===== src/rtl/seg_scan_driver.sv =====
// Scan generator for an 8-digit common-anode 7-segment display: walks an active-low
// digit select, decodes the returned digit value and blanks around every digit switch.
module seg_scan_driver #(
  parameter int DIV   = 50000,
  parameter int GUARD = 2
) (
  input  logic       clk,
  input  logic       rst,
  input  logic       en,
  input  logic [3:0] digit_data,
  input  logic [7:0] blank_mask,
  input  logic [7:0] dp_mask,
  output logic [7:0] sel,
  output logic [6:0] seg,
  output logic       dp_n,
  output logic       frame_tick
);

  localparam int CW = $clog2(DIV);
  localparam logic [CW-1:0] LAST    = CW'(DIV - 1);
  localparam logic [CW-1:0] GUARD_C = CW'(GUARD);

  logic          run_q;
  logic [CW-1:0] cnt_q;
  logic [2:0]    idx_q;
  logic [6:0]    seg_q;
  logic          dp_q;
  logic          frame_q;
  logic [6:0]    seg_dec;
  logic          off;

  // Select depends on registered state only, so the chooser sees a glitch-free code.
  generate
    for (genvar gi = 0; gi < 8; gi++) begin : g_sel
      assign sel[gi] = ~(run_q && (idx_q == 3'(gi)));
    end
  endgenerate

  always_comb begin
    seg_dec = 7'h7F;
    case (digit_data)
      4'h0: seg_dec = 7'h40;
      4'h1: seg_dec = 7'h79;
      4'h2: seg_dec = 7'h24;
      4'h3: seg_dec = 7'h30;
      4'h4: seg_dec = 7'h19;
      4'h5: seg_dec = 7'h12;
      4'h6: seg_dec = 7'h02;
      4'h7: seg_dec = 7'h78;
      4'h8: seg_dec = 7'h00;
      4'h9: seg_dec = 7'h10;
      4'hA: seg_dec = 7'h08;
      4'hB: seg_dec = 7'h03;
      4'hC: seg_dec = 7'h46;
      4'hD: seg_dec = 7'h21;
      4'hE: seg_dec = 7'h06;
      4'hF: seg_dec = 7'h0E;
      default: seg_dec = 7'h7F;
    endcase
  end

  // The last-cycle term pre-blanks so a new slot never opens with the old digit lit.
  assign off = !en || !run_q || (cnt_q < GUARD_C) || (cnt_q == LAST) || blank_mask[idx_q];

  always_ff @(posedge clk) begin
    if (rst) begin
      run_q   <= 1'b0;
      cnt_q   <= '0;
      idx_q   <= '0;
      seg_q   <= 7'h7F;
      dp_q    <= 1'b1;
      frame_q <= 1'b0;
    end else begin
      run_q <= en;
      if (!run_q) begin
        cnt_q <= '0;
        idx_q <= '0;
      end else if (cnt_q == LAST) begin
        cnt_q <= '0;
        idx_q <= idx_q + 3'd1;
      end else begin
        cnt_q <= cnt_q + CW'(1);
      end
      seg_q   <= off ? 7'h7F : seg_dec;
      dp_q    <= off ? 1'b1 : ~dp_mask[idx_q];
      frame_q <= run_q && (cnt_q == LAST) && (idx_q == 3'd7);
    end
  end

  assign seg        = seg_q;
  assign dp_n       = dp_q;
  assign frame_tick = frame_q;

endmodule


===== config.mk =====
export PLATFORM = ihp-sg13g2
export DESIGN_NAME = seg_scan_driver
export DESIGN_NICKNAME = d
export VERILOG_FILES = /design/src/rtl/seg_scan_driver.sv
export SDC_FILE = /design/constraint.sdc
export NUM_CORES = 1
export LEC_CHECK = 0
export ABC_AREA = 0
export BUFFER_PORTS_ARGS = -buffer_cell sg13g2_buf_4
export CAP_MARGIN = 10
export CORE_ASPECT_RATIO = 1.2
export CORE_MARGIN = 24
export CORE_UTILIZATION = 50
export DETAILED_ROUTE_END_ITERATION = 6
export MAX_ROUTING_LAYER = Metal4
export PLACE_DENSITY = 0.75
export SKIP_CTS_REPAIR_TIMING = 1
export SYNTH_ARGS = -nofsm -noshare
export SYNTH_HDL_FRONTEND = slang
export SYNTH_SLANG_ARGS = --single-unit

===== constraint.sdc =====
create_clock -name clk -period 1.3 [get_ports clk]
set_clock_uncertainty 0.15 [all_clocks]
set_input_delay 0.065 -clock clk [delete_from_list [all_inputs] [get_ports clk]]
set_output_delay 0.065 -clock clk [all_outputs]
set_load 0.02 [all_outputs]

==> impl_metrics.tcl, run 1 <==
set metrics [dict create \
    crit_fanout 5 \
    clockPowerShare_pct 28.1 \
    ys_seq_area_share_pct 44.92 \
    r2r_start "cnt_q[0]" \
    switchingPower_w 0.0002846 \
    gp_congestion 0.6296 \
    cp_cell_sequence "nand4_1 > or4_1 > buf_1 > or3_1 > a21oi_1" \
    synth.avg_cell_area_sq_um 16.30 \
    avgRoutedWirePerCell_um 20.37 \
    antenna_cells 0 \
    rows 22 \
    final_antenna_net_count 0 \
    critPathSlowestCell "or4_1" \
    cts_max_level 3 \
    track_usage_pct 7.571 \
    hold_path.class "in2reg" \
    post-route-min-period_ns 1.263 \
    p_comb_share_pct 7.2 \
    post-dp-hpwl_mm 4.878 \
    required_ns 1.25 \
    run_status "finished, final reports clean" \
    yosys-top-cells-area "dfrbpq_1, mux2_1, nor2_1" \
    drv_fanout 0 \
    mappedNetlistArea_sq_um 3162 \
    dr.pass1.iters 5 \
    vias_per_cell 5.253 \
    max_slew_margin_pct 91.51 \
    fillers 304 \
    tap_cells 0 \
    critPathLaunch "cnt_q[0]" \
    ys.flop_type "dfrbpq_1" \
    drc_errors 0 \
    syn_inst 194 \
    drt_wl_total_mm 6.273 \
    vias 1618 \
    drv_cap 0 \
    syn2layout_area_growth_pct 39.47 \
    min_from "digit_data[2]" \
    netSwitchingFraction_pct 15.63 \
    grt_max_degree 9 \
    power_frac_seq_pct 64.7 \
    cts_tree "done" \
    cp_data_arrival_time_ns 1.21 \
    port_buffers 39 \
    utilization_pct 73.18 \
    ir_worst_vdd_mv 3.674 \
    cts-root-buf "buf_4" \
    critPathTopFamily "simple AND/OR/NAND/NOR gates" \
    hold_viol_final 0 \
    finalSetupViolCount 0 \
    wl_metal3_mm 2.417 \
    fmax_mhz 791.7 \
    stdcell_count 308 \
    ys_seq_elements 29 \
    nNetsFinal 327 \
    clockBufferDepth 2 \
    grt_overflow_total 0 \
    drt_iter0_drc 82 \
    initial_core_util_pct 52.47 \
    die_h_um 135.1 \
    chipWidth_um 120.6 \
    routedLengthmetal2_mm 3.743 \
    p_per_area_nw_per_um2 412.7 \
    tightest_slew_ns 0.2128 \
    grt_pass1_wl_mm 9.849 \
    internal-power_w 0.001536 \
    synth_cell_types 29 \
    crit_path_max_incr_delay_ns 0.30 \
    synth_top_cell_area_share_pct 44.92 \
    io_pins 40 \
    p_leak_nw 122.9 \
    layout_setup_ws_ns 0.03686 \
    synth_warnings 1 \
    rsz0062_at_grt "true" \
    coreArea_sq_um 6027 \
    cts_buffers 9 \
    clock_latency_ns 0.22 \
    antenna_found_initial 0 \
    path_clk_slew_ns 0.04 \
    grt_pass1_vias 1609 \
    clock-sinks 29 \
    crit_path_end_kind "register" \
    cp_num_buf_inv 1 \
    slew_violations 0 \
    dieArea_sq_um 16300 \
    total_power_w 0.001820 \
    worst-setup-path-type "reg2reg" \
    pre_cts_ws_ns -0.03635 \
    drive_above_1_share_pct 23.70 \
    dp.cells 276 \
    synth_area_leader_cell "dfrbpq_1" \
    metal4_length_um 111 \
    highest_layer "Metal4" \
    period_share_pct 97.16 \
    worst_setup_path_start_kind "register" \
]
[flip-flops by register name, indices dropped and copies added, names as in the netlist]
register / count
cnt_q: 16
dp_n: 1
frame_tick: 1
idx_q: 3
run_q: 1
seg: 7
[worst reg2reg max path: stages (launching register included)]
cell and delay [ns]:
dfrbpq_2 0.21, nand4_1 0.17, or4_1 0.30, buf_1 0.10, or3_1 0.14, a21oi_1 0.07
[power by group through the flow]
stage | clock network, W | registers, W | logic (W)
6_report | 0.000512 | 0.00118 | 0.000132
3_3_place_gp | 0 | 0.00119 | 0.000114
4_1_cts | 0.000529 | 0.00118 | 0.000116
5_1_grt | 0.000571 | 0.00118 | 0.000145
2_1_floorplan | 0 | 0.00119 | 0.0000645
3_5_place_dp | 0 | 0.00119 | 0.000115
[layout by cell type, fill, tap and decap left out, types with 7 or more instances in the layout]
cell	count
nor3_1	8
buf_2	8
tiehi	29
buf_1	33
nand2_1	10
dfrbpq_1	16
o21ai_1	14
a21oi_1	10
inv_1	12
nand3_1	8
nand4_1	7
buf_4	49
or4_1	9
nor2_1	19
dfrbpq_2	13
mux2_1	8
[metal layers]
layer	vias to the layer above	track usage, %
Metal4	0	0
Metal3	28	7.670
Metal5	-	-
Metal2	685	15.01
Metal1	905	-
[area by class of cell]
class                   instances  area (sq um)  share of cell area [%]
clock buffers                  12         152.4                   3.455
clock inverters                 3         16.33                  0.3702
flip-flops and latches         29          1444                   32.74
multi-input cells             143          1586                   35.95
repair buffers                 83         952.6                   21.60
tie cells                      29         210.5                   4.772
inverters                       9         48.99                   1.111
[synthesized netlist by cell type (all sizes together) (7+ instances only)]
library cell,n
nor2,20
o21ai,14
buf,12
nand3,8
a21oi,10
nand2,10
mux2,8
nor3,8
nand4,7
dfrbpq,29
inv,9
or4,9
[logic make-up after synthesis]
logic type             Yosys count  synth area share, %
AO/OA/AOI/OAI                   28                8.490
XOR/XNOR                        12                5.508
buffers and inverters           21                4.819
flip-flops                      29                44.92
multiplexers                    10                7.000
other                            1               0.2295
AND/OR/NAND/NOR                 93                29.03
[worst paths after layout]
check,end,slack (ns),depth (start not counted)
max,cnt_q[13],0.04,5
min,seg[5],0.09,5
max reg2reg,cnt_q[13],0.04,5
min reg2reg,cnt_q[10],0.18,2
[stage by stage]
stage | TNS [ns] | cell area [sq um] | hold WS [ns]
final | 0 | 4411 | 0.08965
after global routing | -0.1085 | 4411 | 0.09039
after global placement | -0.08230 | 4035 | 0.05716
after floorplan | -0.4953 | 3373 | -0.03222
after detailed placement | -0.2451 | 4035 | 0.06281
after CTS | -0.3579 | 4204 | -0.1723
Note: power is estimated with default switching activity, not from simulation.
==> run 2: changes to the inputs <==
--- a/config.mk
+++ b/config.mk
@@ -5,15 +5,15 @@
 export SDC_FILE = /design/constraint.sdc
 export NUM_CORES = 1
 export LEC_CHECK = 0
-export ABC_AREA = 0
+export ABC_AREA = 1
 export BUFFER_PORTS_ARGS = -buffer_cell sg13g2_buf_4
 export CAP_MARGIN = 10
 export CORE_ASPECT_RATIO = 1.2
 export CORE_MARGIN = 24
-export CORE_UTILIZATION = 50
+export CORE_UTILIZATION = 48
 export DETAILED_ROUTE_END_ITERATION = 6
 export MAX_ROUTING_LAYER = Metal4
-export PLACE_DENSITY = 0.75
+export PLACE_DENSITY = 0.73
 export SKIP_CTS_REPAIR_TIMING = 1
 export SYNTH_ARGS = -nofsm -noshare
 export SYNTH_HDL_FRONTEND = slang
==> run 2 against run 1 <==
Against the previous run:
- the run now ends with setup timing unresolved
- synthesized cell count grew 1.0%
- critical endpoint is now cnt_q[15]
- largest power group unchanged
- final area shrank 4.2%
- utilization increased by 3.9 points
==> impl_metrics.tcl, run 2 <==
set metrics [dict create \
    run_status "finished with violations" \
    failed_checks "setup timing" \
    drt_iter0_drc 103 \
    vias 1570 \
    mappedNetlistArea_sq_um 2785 \
    initial_core_util_pct 50.76 \
    yosys-top-cells-area "dfrbpq_1, nor2_1, nand2_1" \
    cp_num_buf_inv 1 \
    worst-setup-path-type "reg2reg" \
    syn_inst 196 \
    crit_fanout 4 \
    fmax_mhz 741.5 \
    layout_setup_ws_ns -0.04867 \
    syn2layout_area_growth_pct 51.79 \
    rsz0062_at_grt "true" \
    drc_errors 0 \
    synth_area_leader_cell "dfrbpq_1" \
    dr.pass1.iters 4 \
    gr-usage-metal2_pct 17.38 \
    cp_cell_sequence "nand2_2 > nor3_2 > nand4_1 > buf_4 > nor3_2 > nand3_1 > nor3_2 > nand2_2 > nand2b_2 > nor2b_2" \
    fin_hold_ws_ns 0.01201 \
    cts-root-buf "buf_4" \
    clockBufferDepth 2 \
    period_share_pct 103.7 \
    total_power_w 0.001789 \
    ir_worst_vdd_mv 5.474 \
    cp_data_arrival_time_ns 1.29 \
    port_buffers 39 \
    synth_top_cell_area_share_pct 51.01 \
    clock-sinks 29 \
    min_from "en" \
    io_pins 40 \
    grt_overflow_total 0 \
    worst_setup_path_start_kind "register" \
    vias_per_cell 4.953 \
    post-dp-hpwl_mm 4.941 \
    largest_reg_flops 16 \
    grt_max_degree 9 \
    hold_path.class "in2reg" \
    top_register "cnt_q" \
    synth_most_common_cell "nor2_1" \
    pre_cts_ws_ns -0.02386 \
    cts_buffers 9 \
    path_common_cell "nor3_2" \
    ys.flop_type "dfrbpq_1" \
    hold_end "dp_n" \
    r2r_start "cnt_q[1]" \
    chipWidth_um 117.5 \
    dp.cells 290 \
    drv_fanout 0 \
    rows 21 \
    final_antenna_net_count 0 \
    finalSetupViolCount 3 \
    slew_violations 0 \
    max_slew_margin_pct 89.62 \
    required_ns 1.25 \
    layout_commonest_cell "buf_4" \
    synth.avg_cell_area_sq_um 14.21 \
    cts_tree "done" \
    antenna_cells 0 \
    reg2reg_depth 10 \
    p_leak_nw 102.6 \
    coreArea_sq_um 5487 \
    grt_pass1_vias 1519 \
    final_cell_mix "buf_4, nor2_1, buf_1, inv_1, tiehi" \
    grt_busiest_layer "Metal2" \
    metal4_usage_pct 0 \
    gr-usage-metal3_pct 6.399 \
    clock_latency_ns 0.22 \
    drive_above_1_share_pct 29.34 \
    path_clk_slew_ns 0.04 \
    crit_path_max_incr_delay_ns 0.19 \
    antenna_found_initial 0 \
    synth_commonest_cells "nor2_1, dfrbpq_1, inv_1" \
    post-route-min-period_ns 1.349 \
    hold_viol_final 0 \
    ff2ff_setup_slack_ns -0.05 \
    drv_cap 0 \
    nNetsFinal 336 \
    tap_cells 0 \
    grt_pass1_wl_mm 9.288 \
    synth_cell_types 23 \
    crit_path_end_kind "register" \
    die_h_um 131.4 \
    rr_endpoint "cnt_q[15]" \
    p_per_area_nw_per_um2 423.2 \
    ys_seq_elements 29 \
    tightest_slew_ns 0.2603 \
    cts_max_level 3 \
    dieArea_sq_um 15450 \
    gp_congestion 0.5738 \
    ys_seq_area_share_pct 51.01 \
    critPathSlowestCell "dfrbpq_2" \
    avgRoutedWirePerCell_um 19.43 \
    stdcell_count 317 \
    drt_wl_total_mm 6.160 \
    track_usage_pct 7.786 \
    critPathTopFamily "simple AND/OR/NAND/NOR gates" \
    synth_warnings 1 \
    hold_depth 5 \
    fillers 258 \
]
-- run 2: cell types whose count changed in the layout (fill, tap and decap cells not counted), sizes merged, moves of 5 or more --
cell / delta
a22oi: +5
nand4: -5
nand2: +19
a21oi: -5
xor2: -6
inv: +20
mux2: -8
xnor2: -6
o21ai: -7
and2: -5
nor3: +16
nor2: +19
or4: -9
-- run 2: cell type report --
class	count	area (sq um)	area share, %
flip-flops and latches	29	1430	33.82
multi-input cells	135	1288	30.47
repair buffers	80	967.1	22.88
tie cells	29	210.5	4.979
inverters	29	163.3	3.863
clock buffers	12	152.4	3.605
clock inverters	3	16.33	0.3863
-- run 2: cell families (layout without fill, tap and decap cells) --
| family | Yosys count | after routing | synth area share [%] |
|---|---|---|---|
| flops | 29 | 29 | 51.01 |
| buf+inv | 31 | 124 | 6.189 |
| simple gates | 116 | 116 | 35.77 |
| other cells | 1 | 29 | 0.2606 |
| compound gates | 19 | 19 | 6.768 |
-- run 2: tightest hold or removal path, stage by stage --
cell and delay (ns):
buf_4 0.06, nand3_1 0.05, a21oi_2 0.04, buf_8 0.08
nand2_2 0.02
-- run 2: how the worst max path moves through the flow --
stage | start | end | cells past startpoint
final | cnt_q[1] | cnt_q[15] | 10
after global routing | cnt_q[1] | cnt_q[15] | 10
after CTS | cnt_q[1] | cnt_q[13] | 9
after detailed placement | cnt_q[1] | cnt_q[13] | 9
after global placement | cnt_q[10] | seg[0] | 10
after floorplan | cnt_q[1] | cnt_q[15] | 9
-- run 2: where the power goes --
part           internal [W]  switching [W]
logic             0.0000606      0.0000517
clock network      0.000285       0.000216
registers           0.00117    0.000000957
-- run 2: per-stage QoR --
step / TNS, ns / util (%) / instance area [sq um]
2_1_floorplan: -0.3423 / - / 3008
3_3_place_gp: -0.008419 / 69.48 / 3812
3_5_place_dp: -0.04370 / 69.48 / 3812
4_1_cts: -0.07831 / 72.55 / 3981
5_1_grt: -0.9802 / 77.05 / 4228
6_report: -0.1082 / 77.05 / 4228
-- run 2: layer usage --
| metal | share of wire (%) | up-vias | wire, um |
|---|---|---|---|
| Metal1 | - | 877 | - |
| Metal3 | 31 | 28 | 1929 |
| Metal5 | 0 | - | 0 |
| Metal4 | 2.6 | 0 | 163 |
| Metal2 | 66 | 665 | 4067 |
